## config.mk

```make
export PLATFORM = ihp-sg13g2
export DESIGN_NAME = dm_port_arbiter
export DESIGN_NICKNAME = d
export VERILOG_FILES = /design/src/rtl/dm_arb_pkg.sv /design/src/rtl/dm_rr_arb2.sv /design/src/rtl/dm_port_arbiter.sv
export SDC_FILE = /design/constraint.sdc
export NUM_CORES = 1
export LEC_CHECK = 0
export ABC_AREA = 0
export BUFFER_PORTS_ARGS = -buffer_cell sg13g2_buf_4
export CORE_MARGIN = 24
export CORE_UTILIZATION = 45
export CTS_BUF_LIST = sg13g2_buf_8
export DETAILED_ROUTE_END_ITERATION = 6
export GPL_ROUTABILITY_DRIVEN = 0
export HOLD_SLACK_MARGIN = 0.12
export PLACE_DENSITY = 0.74
export RECOVER_POWER = 50
export SYNTH_ARGS = -nofsm -noshare
export SYNTH_HDL_FRONTEND = slang
export SYNTH_SLANG_ARGS = --single-unit
```

## constraint.sdc

```tcl
create_clock -name clk -period 1.6 [get_ports clk]
set_clock_uncertainty 0.1 [all_clocks]
set_input_delay 0.08 -clock clk [delete_from_list [all_inputs] [get_ports clk]]
set_output_delay 0.08 -clock clk [all_outputs]
set_load 0.02 [all_outputs]
```

## src/rtl/dm_arb_pkg.sv

```systemverilog
// -----------------------------------------------------------------------------
// dm_arb_pkg
// Shared types and helpers for the data-memory port arbiter:
//   state_t     - sequencer states (IDLE accepting, MERGE finishing a partial write)
//   BE_FULL     - byte-enable pattern for a whole-word write
//   P_CPU/P_LOAD- requester port indices
//   byte_merge  - per-byte select between new write data and old memory data
// -----------------------------------------------------------------------------
package dm_arb_pkg;

    typedef enum logic {
        IDLE  = 1'b0,
        MERGE = 1'b1
    } state_t;

    localparam logic [3:0] BE_FULL = 4'hF;
    localparam int         P_CPU   = 0;
    localparam int         P_LOAD  = 1;

    // Byte i of the result comes from i_new when i_be[i] is set, else from i_old.
    function automatic logic [31:0] byte_merge(input logic [31:0] i_old,
                                               input logic [31:0] i_new,
                                               input logic [3:0]  i_be);
        logic [31:0] w_res;
        for (int b = 0; b < 4; b++) begin
            w_res[8*b +: 8] = i_be[b] ? i_new[8*b +: 8] : i_old[8*b +: 8];
        end
        return w_res;
    endfunction

endpackage

```

## src/rtl/dm_rr_arb2.sv

```systemverilog
// -----------------------------------------------------------------------------
// dm_rr_arb2
// Two-input round-robin grant logic. A lone requester always wins; under
// contention the port named by the pointer wins and the pointer moves to the
// loser, so contending ports alternate.
// Ports:
//   clk, reset - clock, asynchronous active-high reset (pointer -> 0)
//   i_en       - grants allowed this cycle
//   i_req[1:0] - request per port
//   o_gnt[1:0] - one-hot (or zero) combinational grant
// -----------------------------------------------------------------------------
module dm_rr_arb2 (
    input  logic       clk,
    input  logic       reset,
    input  logic       i_en,
    input  logic [1:0] i_req,
    output logic [1:0] o_gnt
);

    logic       r_ptr;
    logic [1:0] w_gnt;

    // NOTE: every signal assigned in always_comb gets a default first so no
    // path leaves it unassigned, which would otherwise infer a latch.
    always_comb begin
        w_gnt = 2'b00;
        if (i_en) begin
            if (i_req == 2'b11) begin
                w_gnt[r_ptr] = 1'b1;
            end else begin
                w_gnt = i_req;
            end
        end
    end

    // NOTE: sequential state uses non-blocking assignments so every flop
    // samples pre-edge values regardless of process ordering.
    always_ff @(posedge clk or posedge reset) begin
        if (reset) begin
            r_ptr <= 1'b0;
        end else if (i_en && (i_req == 2'b11)) begin
            r_ptr <= ~r_ptr;
        end
    end

    assign o_gnt = w_gnt;

endmodule

```

## src/rtl/dm_port_arbiter.sv

```systemverilog
// -----------------------------------------------------------------------------
// dm_port_arbiter
// Arbitrates the CPU load/store port (m0) and the loader port (m1) onto one
// word-organised data memory. One access is granted per cycle; partial
// (byte-enable) writes take an extra MERGE cycle as read-modify-write.
// Responses are registered and appear one cycle after the access completes.
// Ports:
//   clk, reset                - clock, asynchronous active-high reset
//   mX_req/we/addr/wdata/be   - request from port X (held until mX_gnt)
//   mX_gnt                    - combinational accept
//   mX_rvalid/rdata/err       - registered response pulse to port X
//   mem_idx/we/wdata          - word index, write strobe and data to memory
//   mem_rdata                 - combinational read of RAM[mem_idx]
// -----------------------------------------------------------------------------
module dm_port_arbiter
    import dm_arb_pkg::*;
#(
    parameter int DEPTH_WORDS = 3072,
    parameter int IDX_W       = 12
) (
    input  logic             clk,
    input  logic             reset,
    input  logic             m0_req,
    input  logic             m0_we,
    input  logic [31:0]      m0_addr,
    input  logic [31:0]      m0_wdata,
    input  logic [3:0]       m0_be,
    output logic             m0_gnt,
    output logic             m0_rvalid,
    output logic [31:0]      m0_rdata,
    output logic             m0_err,
    input  logic             m1_req,
    input  logic             m1_we,
    input  logic [31:0]      m1_addr,
    input  logic [31:0]      m1_wdata,
    input  logic [3:0]       m1_be,
    output logic             m1_gnt,
    output logic             m1_rvalid,
    output logic [31:0]      m1_rdata,
    output logic             m1_err,
    output logic [IDX_W-1:0] mem_idx,
    output logic             mem_we,
    output logic [31:0]      mem_wdata,
    input  logic [31:0]      mem_rdata
);

    state_t r_state, w_state_nx;

    // Registered response, shared by both ports and steered by r_rvalid.
    logic [1:0]  r_rvalid;
    logic [31:0] r_rdata;
    logic        r_err;

    // Pending partial write captured in the accept cycle.
    logic [IDX_W-1:0] r_idx;
    logic [31:0]      r_wdata;
    logic [31:0]      r_old;
    logic [3:0]       r_be;
    logic             r_win;

    logic [1:0]       w_req, w_gnt;
    logic             w_en, w_win, w_we, w_oob, w_latch;
    logic [29:0]      w_word;
    logic [31:0]      w_wdata;
    logic [3:0]       w_be;
    logic [IDX_W-1:0] w_mem_idx;
    logic             w_mem_we;
    logic [31:0]      w_mem_wdata;
    logic [1:0]       w_rsp_valid;
    logic [31:0]      w_rsp_rdata;
    logic             w_rsp_err;
    logic             w_unused_addr_lsbs;

    assign w_unused_addr_lsbs = ^{m0_addr[1:0], m1_addr[1:0]};

    assign w_req = {m1_req, m0_req};
    // No grants while merging, and none while reset is held.
    assign w_en  = (r_state == IDLE) && !reset;

    dm_rr_arb2 u_rr (
        .clk   (clk),
        .reset (reset),
        .i_en  (w_en),
        .i_req (w_req),
        .o_gnt (w_gnt)
    );

    // Winner's request fields.
    assign w_win   = w_gnt[P_LOAD];
    assign w_we    = w_win ? m1_we         : m0_we;
    assign w_word  = w_win ? m1_addr[31:2] : m0_addr[31:2];
    assign w_wdata = w_win ? m1_wdata      : m0_wdata;
    assign w_be    = w_win ? m1_be         : m0_be;
    assign w_oob   = (w_word >= 30'(DEPTH_WORDS));

    always_comb begin
        w_state_nx  = r_state;
        w_mem_idx   = '0;
        w_mem_we    = 1'b0;
        w_mem_wdata = '0;
        w_rsp_valid = 2'b00;
        w_rsp_rdata = '0;
        w_rsp_err   = 1'b0;
        w_latch     = 1'b0;
        case (r_state)
            IDLE: begin
                if (|w_gnt) begin
                    w_rsp_valid = w_gnt;
                    if (w_oob) begin
                        w_rsp_err = 1'b1;
                    end else begin
                        // Index drives the read port for loads and for the
                        // old-data capture of a partial write.
                        w_mem_idx = w_word[IDX_W-1:0];
                        if (!w_we) begin
                            w_rsp_rdata = mem_rdata;
                        end else if (w_be == BE_FULL) begin
                            w_mem_we    = 1'b1;
                            w_mem_wdata = w_wdata;
                        end else if (w_be != 4'h0) begin
                            // Response deferred until the merged word is written.
                            w_rsp_valid = 2'b00;
                            w_latch     = 1'b1;
                            w_state_nx  = MERGE;
                        end
                    end
                end
            end
            MERGE: begin
                w_mem_idx          = r_idx;
                w_mem_we           = 1'b1;
                w_mem_wdata        = byte_merge(r_old, r_wdata, r_be);
                w_rsp_valid[r_win] = 1'b1;
                w_state_nx         = IDLE;
            end
            default: w_state_nx = IDLE;
        endcase
    end

    always_ff @(posedge clk or posedge reset) begin
        if (reset) begin
            r_state  <= IDLE;
            r_rvalid <= 2'b00;
            r_rdata  <= '0;
            r_err    <= 1'b0;
        end else begin
            r_state  <= w_state_nx;
            r_rvalid <= w_rsp_valid;
            r_rdata  <= w_rsp_rdata;
            r_err    <= w_rsp_err;
        end
    end

    // NOTE: the partial-write holding registers have no reset: they are only
    // read in MERGE, which is reachable solely through a cycle that loads them.
    always_ff @(posedge clk) begin
        if (w_latch) begin
            r_idx   <= w_word[IDX_W-1:0];
            r_wdata <= w_wdata;
            r_old   <= mem_rdata;
            r_be    <= w_be;
            r_win   <= w_win;
        end
    end

    assign m0_gnt    = w_gnt[P_CPU];
    assign m1_gnt    = w_gnt[P_LOAD];
    assign m0_rvalid = r_rvalid[P_CPU];
    assign m1_rvalid = r_rvalid[P_LOAD];
    assign m0_rdata  = r_rvalid[P_CPU]  ? r_rdata : 32'h0;
    assign m1_rdata  = r_rvalid[P_LOAD] ? r_rdata : 32'h0;
    assign m0_err    = r_rvalid[P_CPU]  & r_err;
    assign m1_err    = r_rvalid[P_LOAD] & r_err;

    assign mem_idx   = w_mem_idx;
    assign mem_we    = w_mem_we;
    assign mem_wdata = w_mem_wdata;

endmodule

```

==> results.md, run 1 <==
- The largest net degree at the start of global routing is 17.
- In this run the count of I/O pins placed on the die edge is approximately 290.
- The cell chosen for the clock root is sg13g2_buf_8.
- The critical path's most frequent cell is sg13g2_buf_8.
- The checks that failed: fanout limit, setup timing.
- For this run, the leading register cell type out of synthesis is sg13g2_dfrbpq_1.
- The clock edge transition at the registers on the reported setup and hold paths is ~20 ps.
- For this run, the top clock speed supported by timing is approximately 0.55 GHz.
- The slowest cell on the critical path is sg13g2_dfrbpq_1.
- The worst IR drop on VDD is approximately 0.0035 V.
- The floorplan die width is 211 um.
- The relative slew slack is roughly nine tenths.
- The number of max-fanout violations in the final report is 1.
- The cell-internal power is roughly 6900 uW.
- The area of the die is between 40,000 and 50,000 um2.
- The cell count of the worst hold path is 6.
- The number of violations reported at the end of detailed-routing iteration 0 is 387.
- At the placement stage, the worst setup path has a slack of -36.9 ps.
- The first-pass GRT wire length is ~55 mm.
- The total of warnings raised by yosys is 1.
- In the final design database the tool counted 1,419 nets.
- Dividing the detail-routed via count by the number of cells gives ~5.4.
- The port buffer count is roughly 280.
- In this run the critical register-to-register path is launched from u_rr.r_ptr.
- After layout, the worst path uses 114% of the clock period.
- The clock tree from TritonCTS is done.
- The type of the most critical hold path is in2reg.
- At the worst endpoint, the arrival time is 1650 ps.
- The net switching share of the total power is between 10% and 20%.
- The post-synth design cell area is approximately 12,000 um2.
- The total of fill cells in the finished design is about 860.
- The hold violation total from the final report was 0.
- The worst setup path is launched from a flip-flop.
- The largest single stage delay on the critical path is 180 ps.
- The setup slack after layout is -226 ps.
- Walking the worst path, the cells encountered are nand2b_1 > nand3_1 > buf_8 > mux2_2 > and2_2 > buf_8 > buf_8 > nand4_1 > o21ai_1 > buf_4.
- Sequential cells were found to cover 48.5% of the synthesized design area.
- Setup violations remaining at the end of the flow were counted as between 150 and 200.
- For hold timing, the worst endpoint is r_rdata[23].
- The final wirelength is between 30 and 40 mm.
- The critical hold path startpoint is m0_we.
- The number of antenna cells inserted is 0.
- The clock reaches the later pin of the worst-skew pair after approximately 300 ps.
- The number of global-route vias before repair is just over 7,000.
- Per report_power, the combinational group accounts for roughly an eighth of the total.
- The part of the total power dissipated in sequential elements is 48.4%.
- For this floorplan the total number of well-tap instances is 0.
- The worst reg2reg path depth is 13.
- The run finished, with violations left.
- The number of nets with antenna violations after detailed routing is 0.
- The routed layout has 6,729 vias.
- The cell count after placement is ~1,000.
- After detailed routing, the average wire length per cell comes to just over 30 um.
- The critical path endpoint category is an output port.
- The number of max-cap violations is 0.
- The initial antenna violation count is 0.
- The most common cell after layout, fill and taps aside is sg13g2_buf_4.
- The number of search-and-repair iterations in the first detailed-routing pass is 5.
- No sink is reached through more buffers than the 3 on the longest clock path.
- At the pin with the least slew margin, the transition time is 246 ps.
- The number of synthesized register bits is between 100 and 150.
- Dividing total power by cell area gives a power density of about 390 nW/um2.
- The critical path is of the reg2out type.
- Setup repair after global routing could not meet its margin everywhere.
- In the layout the commonest cells are 268 x sg13g2_buf_4, 135 x sg13g2_dlygate4sd3_1, 129 x sg13g2_mux2_1.
- Per report_power, the clock group accounts for approximately 40% of the total.
- The overall overflow remaining after global route is 0.
- The setup check on the worst reg-to-reg path leaves a slack of -90 ps.
- The switching power is roughly 1400 uW.
- Across every metal layer, demand over resource in global routing totals 11.1%.
- Relative to the synthesized area, the layout overhead comes to 79.8%.
- The number of standard cells in the final layout excluding fillers is around 1,300.
- The floorplan has 42 rows.
- The routed design could run at a clock period as short as between 1500 and 2000 ps.
- The half-perimeter wire length of the detailed placement result is 26.2 mm.
- Buffers inserted during clock tree synthesis total a little under 50.
- The critical-path maximum fanout is 7.
- The number of H-tree branching levels is 5.
- The required time reported for the critical path endpoint is about 1400 ps.
- The area of the core region is between 20,000 and 30,000 um2.
- The number of sinks on the clock net is 118.
- The worst hold-check slack is 171 ps.
- In the final layout, the share of cells above drive strength 1 is a little under a third.
- The max-slew violation count is 0.
- The post-synthesis cell count is roughly 620.
- The static leakage is roughly 0.55 uW.
- The average instance area after synthesis is around 19 um2.
- In this run the critical register-to-register path is captured at r_old[2].
- The residual DRC count is 0.
- The number of distinct library cells after synthesis is 28.
- The initial utilization of the core area, before any placement, comes to a little under half.
- The die boundary height is roughly 210 um.
## through the flow
step           cell area [um2]  TNS, ps  total power [uW]  utilization [%]
6_report                 21400   -15300              8330             83.0
5_1_grt                  21400   -31970              8560             83.0
4_1_cts                  21100    -8720              8270             81.6
3_5_place_dp             16800     -247              4700             65.1
3_3_place_gp             16800        0              4690             65.1
2_1_floorplan            12500        0              4330                -
## logic make-up after synthesis
kind of cell              share of synthesized area [%]
muxes                                              19.8
buffers and inverters                              7.63
xor gates and xnor gates                          0.122
and+or+nand+nor                                    17.5
DFF                                                48.5
AOI/OAI and AO/OA                                  6.39
other                                            0.0609
## cell type report
type	instances	area [um2]	share of cell area, %
Sequential cell	118	5780	27.0
Tie cell	81	588	2.74
Clock inverter	10	54.4	0.254
Inverter	18	103	0.483
Multi-Input combinational cell	434	5260	24.5
Clock buffer	49	1160	5.39
Timing Repair Buffer	543	8490	39.6
## flip-flops by register name, summed over array words and instances (netlist names)
| signal | flops |
|---|---|
| r_rdata | 32 |
| r_rvalid | 2 |
| r_wdata | 32 |
| u_rr.r_ptr | 1 |
| r_be | 4 |
| r_old | 32 |
| r_idx | 12 |
| r_err | 1 |
| r_win | 1 |
| r_state | 1 |
## how the worst max path moves through the flow
stage               start  depth (start not counted)  slack [ps]             to
6_report       u_rr.r_ptr                         10        -230   mem_wdata[3]
5_1_grt        u_rr.r_ptr                         12        -370   mem_wdata[3]
4_1_cts        u_rr.r_ptr                         11        -230   mem_wdata[8]
3_5_place_dp      r_state                          9         -40    r_wdata[11]
3_3_place_gp      r_state                         11          50  mem_wdata[17]
2_1_floorplan     r_state                          9         180          r_win
## Yosys cell counts (all sizes together) (7+ instances only)
cell | n | area (um2)
a21oi | 35 | 318
and2 | 100 | 907
buf | 53 | 806
dfrbpq | 118 | 5780
inv | 18 | 103
mux2 | 130 | 2360
nand2 | 7 | 50.8
nand3 | 19 | 172
nand4 | 33 | 359
nor2 | 7 | 58.1
nor2b | 33 | 299
nor4 | 9 | 98.0
o21ai | 49 | 445
## power by group through the flow
stage	logic [uW]	registers, uW	clock network [uW]
floorplan	262	4060	0
global route	1030	4040	3500
finish	975	4040	3320
CTS	909	4040	3330
detailed placement	630	4070	0
global placement	623	4070	0
## critical path, delay by kind of cell (launching register included)
kind / cells / cell delay [ps]
AO/OA/AOI/OAI: 1 / 80
multiplexers: 1 / 150
buffers and inverters: 4 / 460
flip-flops: 1 / 180
AND/OR/NAND/NOR: 4 / 480
## timing repair
| item | CTS | global route |
|---|---|---|
| gates resized for setup | 62 | 39 |
| pin swaps | 31 | 34 |
| endpoints found under the hold margin | 121 | 0 |
| setup endpoints to repair | 114 | 158 |
| setup buffers | 24 | 12 |
| hold buffers | 135 | 0 |
| gates cloned | 0 | 0 |
## metal layers
| layer | routed length (um) | part of all wire [%] | up-vias | track usage [%] |
|---|---|---|---|---|
| Metal5 | 21 | 0.055 | - | 0 |
| Metal4 | 974 | 2.5 | 4 | 0.265 |
| Metal3 | 16300 | 42 | 155 | 17.2 |
| Metal2 | 21200 | 55 | 3125 | 28.3 |
| Metal1 | - | - | 3445 | - |
Power figures use the tool's default switching activity.
==> run 2, diff against run 1 <==
--- a/config.mk
+++ b/config.mk
@@ -10,6 +10,7 @@
 export CORE_MARGIN = 24
 export CORE_UTILIZATION = 45
 export CTS_BUF_LIST = sg13g2_buf_8
+export CTS_CLUSTER_SIZE = 8
 export DETAILED_ROUTE_END_ITERATION = 6
 export GPL_ROUTABILITY_DRIVEN = 0
 export HOLD_SLACK_MARGIN = 0.12
==> constraint.sdc (replaced) <==
create_clock -name clk -period 1.69 [get_ports clk]
set_clock_uncertainty 0.1 [all_clocks]
set_input_delay 0.0845 -clock clk [delete_from_list [all_inputs] [get_ports clk]]
set_output_delay 0.0845 -clock clk [all_outputs]
set_load 0.02 [all_outputs]
==> results.md, run 2 (synthesis results as in run 1) <==
- The die boundary height is between 200 and 250 um.
- In the final routing, the length of wire on Metal2 measures 19.9 mm.
- The half-perimeter wire length of the detailed placement result is 26.5 mm.
- The peak per-stage delay on the critical path is 390 ps.
- The utilization of the core after routing is around four fifths.
- The critical path goes through nor2_2 > nand3_1 > buf_4 > inv_8 > buf_1 > buf_1 > mux2_1 > dlygate4sd3_1 > mux2_1.
- The final total negative setup slack is -1420 ps.
- The number of H-tree branching levels is 5.
- The most common cell after layout, fill and taps aside is sg13g2_buf_4.
- The number of max-fanout violations in the final report is 1.
- Measured in cells, the most critical reg-to-reg path has a length of 9.
- The number of nets with antenna violations after detailed routing is 0.
- The post-placement worst setup slack is around 28 ps.
- Dividing total power by cell area gives a power density of around 400 nW/um2.
- Counting every sink on the clock net gives roughly 120.
- Setup violations remaining at the end of the flow were counted as 51.
- The startpoint class of the critical path is a flip-flop.
- After the last flow step, the layout net total stands at ~1,400.
- In this run the deepest clock path goes through 3 buffers.
- Clock-pin slew was measured on the worst setup and hold paths at approximately 30 ps.
- The capturing element of the worst setup path is r_idx[5].
- The worst IR drop on VDD is between 0.004 and 0.005 V.
- Timing would allow up to around 0.56 GHz.
- The relative slew slack is roughly nine tenths.
- The amount of wire on Metal3 after detailed routing is about 16 mm.
- The clock tree from TritonCTS is done.
- The largest individual stage delay along the critical path comes from the cell sg13g2_dlygate4sd3_1.
- Counting the fill cells in the layout gives ~990.
- The via count is 6,603.
- The clock latency at the later pin of the worst-skew pair is between 200 and 300 ps.
- For the worst setup path, the data arrival time is around 1900 ps.
- Leaving out fill and tap cells, the most frequent cells in the layout are 248 x sg13g2_buf_4, 135 x sg13g2_dlygate4sd3_1, 128 x sg13g2_mux2_1.
- Entering global routing, the biggest net connects 17 pins.
- Of the cells placed in the final design, the portion with a size suffix greater than 1 is ~28%.
- The worst setup path is captured at a flip-flop.
- The checks that failed: fanout limit, setup timing.
- Summing all flip-flop and latch instances after layout gives ~5800 um2.
- The first TritonRoute pass finished after 5 iterations.
- The finished cells cover a little over 20,000 um2.
- The area of the die is 44,400 um2.
- The cell sitting at the root of the clock tree is a sg13g2_buf_8.
- The number of global-route vias before repair came to between 6,000 and 7,000.
- The number of antenna diodes in the final layout is 0.
- The critical path class is reg2reg.
- In this run, the number of DRC markers left after iteration 0 of detailed routing was ~320.
- The max-slew violation count was 0.
- The total Metal4 wirelength after detailed routing is approximately 1.0 mm.
- The overall overflow remaining after global route is 0.
- The first global-routing pass estimated roughly 54 mm of wire.
- After layout, the minimum clock period comes to about 1800 ps.
- The effective utilization at floorplan is 46.1%.
- The worst reg2reg path endpoint is r_idx[5].
- The required time reported for the critical path endpoint is around 1800 ps.
- The min-delay analysis places its worst path in the category in2reg.
- The area taken by multi-input logic gates is between 5000 and 6000 um2.
- In this run the standard cell core region covers between 20,000 and 30,000 um2.
- The hold violation total from the final report is 0.
- The floorplan has 42 rows.
- The startpoint identified for the worst register-to-register timing path is r_state.
- The final wirelength is between 30 and 40 mm.
- The final critical-path share of the clock period is 105%.
- During placement, the flow inserted port buffers numbering approximately 280.
- Across the placement rows, the number of tap cells is 0.
- Across all setup checks in the final design, the least slack found is -87.0 ps.
- The finished layout holds between 1,000 and 1,500 standard cells, fillers aside.
- After detailed routing, the number of vias per cell comes to ~5.3.
- Once placement finished, the instance area stood at 16,600 um2.
- The total routing usage reported by global routing is 10.7%.
- The largest registers in the layout are r_old x32, r_rdata x32, r_wdata x32.
- The critical-path maximum fanout is 6.
- The routed length per instance is 29.6 um.
- The initial antenna violation count came to 0.
- The most critical setup path has its startpoint at r_state.
- The area growth from synthesis to layout is 69.9%.
- The residual DRC count is 0.
- For the pin with the worst max-slew slack, the measured transition is ~250 ps.
- Including well taps, the total number of placed cells is between 1,000 and 1,500.
- Setup repair after global routing could not meet its margin everywhere.
- The floorplan die width is between 200 and 250 um.
- Buffers inserted during clock tree synthesis total approximately 50.
- Across the run, the number of max-cap violations was 0.
- Summed over all cells, the static leakage comes to between 0.5 and 0.6 uW.
- The I/O pin count is a little under 300.
- In this run the register-to-register setup slack is -90 ps.
- The run finished, with violations left.
[run 2: changes by cell type in the layout (fill, tap and decap cells not counted), moves of 4 or more]
cell | before | now
sg13g2_buf_1 | 77 | 100
sg13g2_buf_16 | 24 | 3
sg13g2_buf_4 | 268 | 248
sg13g2_buf_8 | 76 | 70
sg13g2_buf_2 | 12 | 16
[run 2: power by group]
part	internal [uW]	switching, uW
combinational	603	311
sequential	3810	12.4
clock	2130	1010
total	6550	1330
[run 2: worst min-delay path by stage]
| stage | start | end | slack (ps) | cells after the start |
|---|---|---|---|---|
| global route | m0_be[3] | r_rvalid[0] | 180 | 6 |
| global placement | mem_rdata[7] | r_rdata[7] | 140 | 2 |
| detailed placement | mem_rdata[19] | r_rdata[19] | 140 | 2 |
| floorplan | mem_rdata[0] | r_rdata[0] | 70 | 1 |
| finish | m0_be[3] | r_rvalid[0] | 170 | 6 |
| CTS | m0_be[3] | r_rvalid[0] | 150 | 6 |
[run 2: repair_timing]
item	CTS	global route
setup endpoints to repair	45	136
hold buffers	137	1
setup buffers	11	3
gates resized for setup	49	27
hold endpoints to repair	121	1
pin swaps	31	5
[run 2: cell type report]
type                    count  share of cell area (%)
clock buffers              49                    5.71
clock inverters            10                   0.269
inverters                  18                   0.547
multi-input cells         434                    25.8
flip-flops and latches    118                    28.6
tie cells                  81                    2.90
repair buffers            525                    36.2
[run 2: metrics by stage]
stage,hold WS [ps],total power (uW)
2_1_floorplan,71.0,4100
3_3_place_gp,140,4420
3_5_place_dp,140,4430
4_1_cts,153,7880
5_1_grt,184,8100
6_report,173,7880
[run 2: worst max-delay path, delay by kind of cell (launching register included)]
kind | cells | cell delay [ps]
buffers and inverters | 5 | 900
DFF | 1 | 180
muxes | 2 | 350
and+or+nand+nor | 2 | 130
[run 2: routing by layer]
layer,GRT usage [%],part of all wire (%),vias to the layer above
Metal1,-,-,3412
Metal3,16.4,43,183
Metal2,27.4,55,3008
Metal5,0,0,-
Metal4,0.245,2.7,0
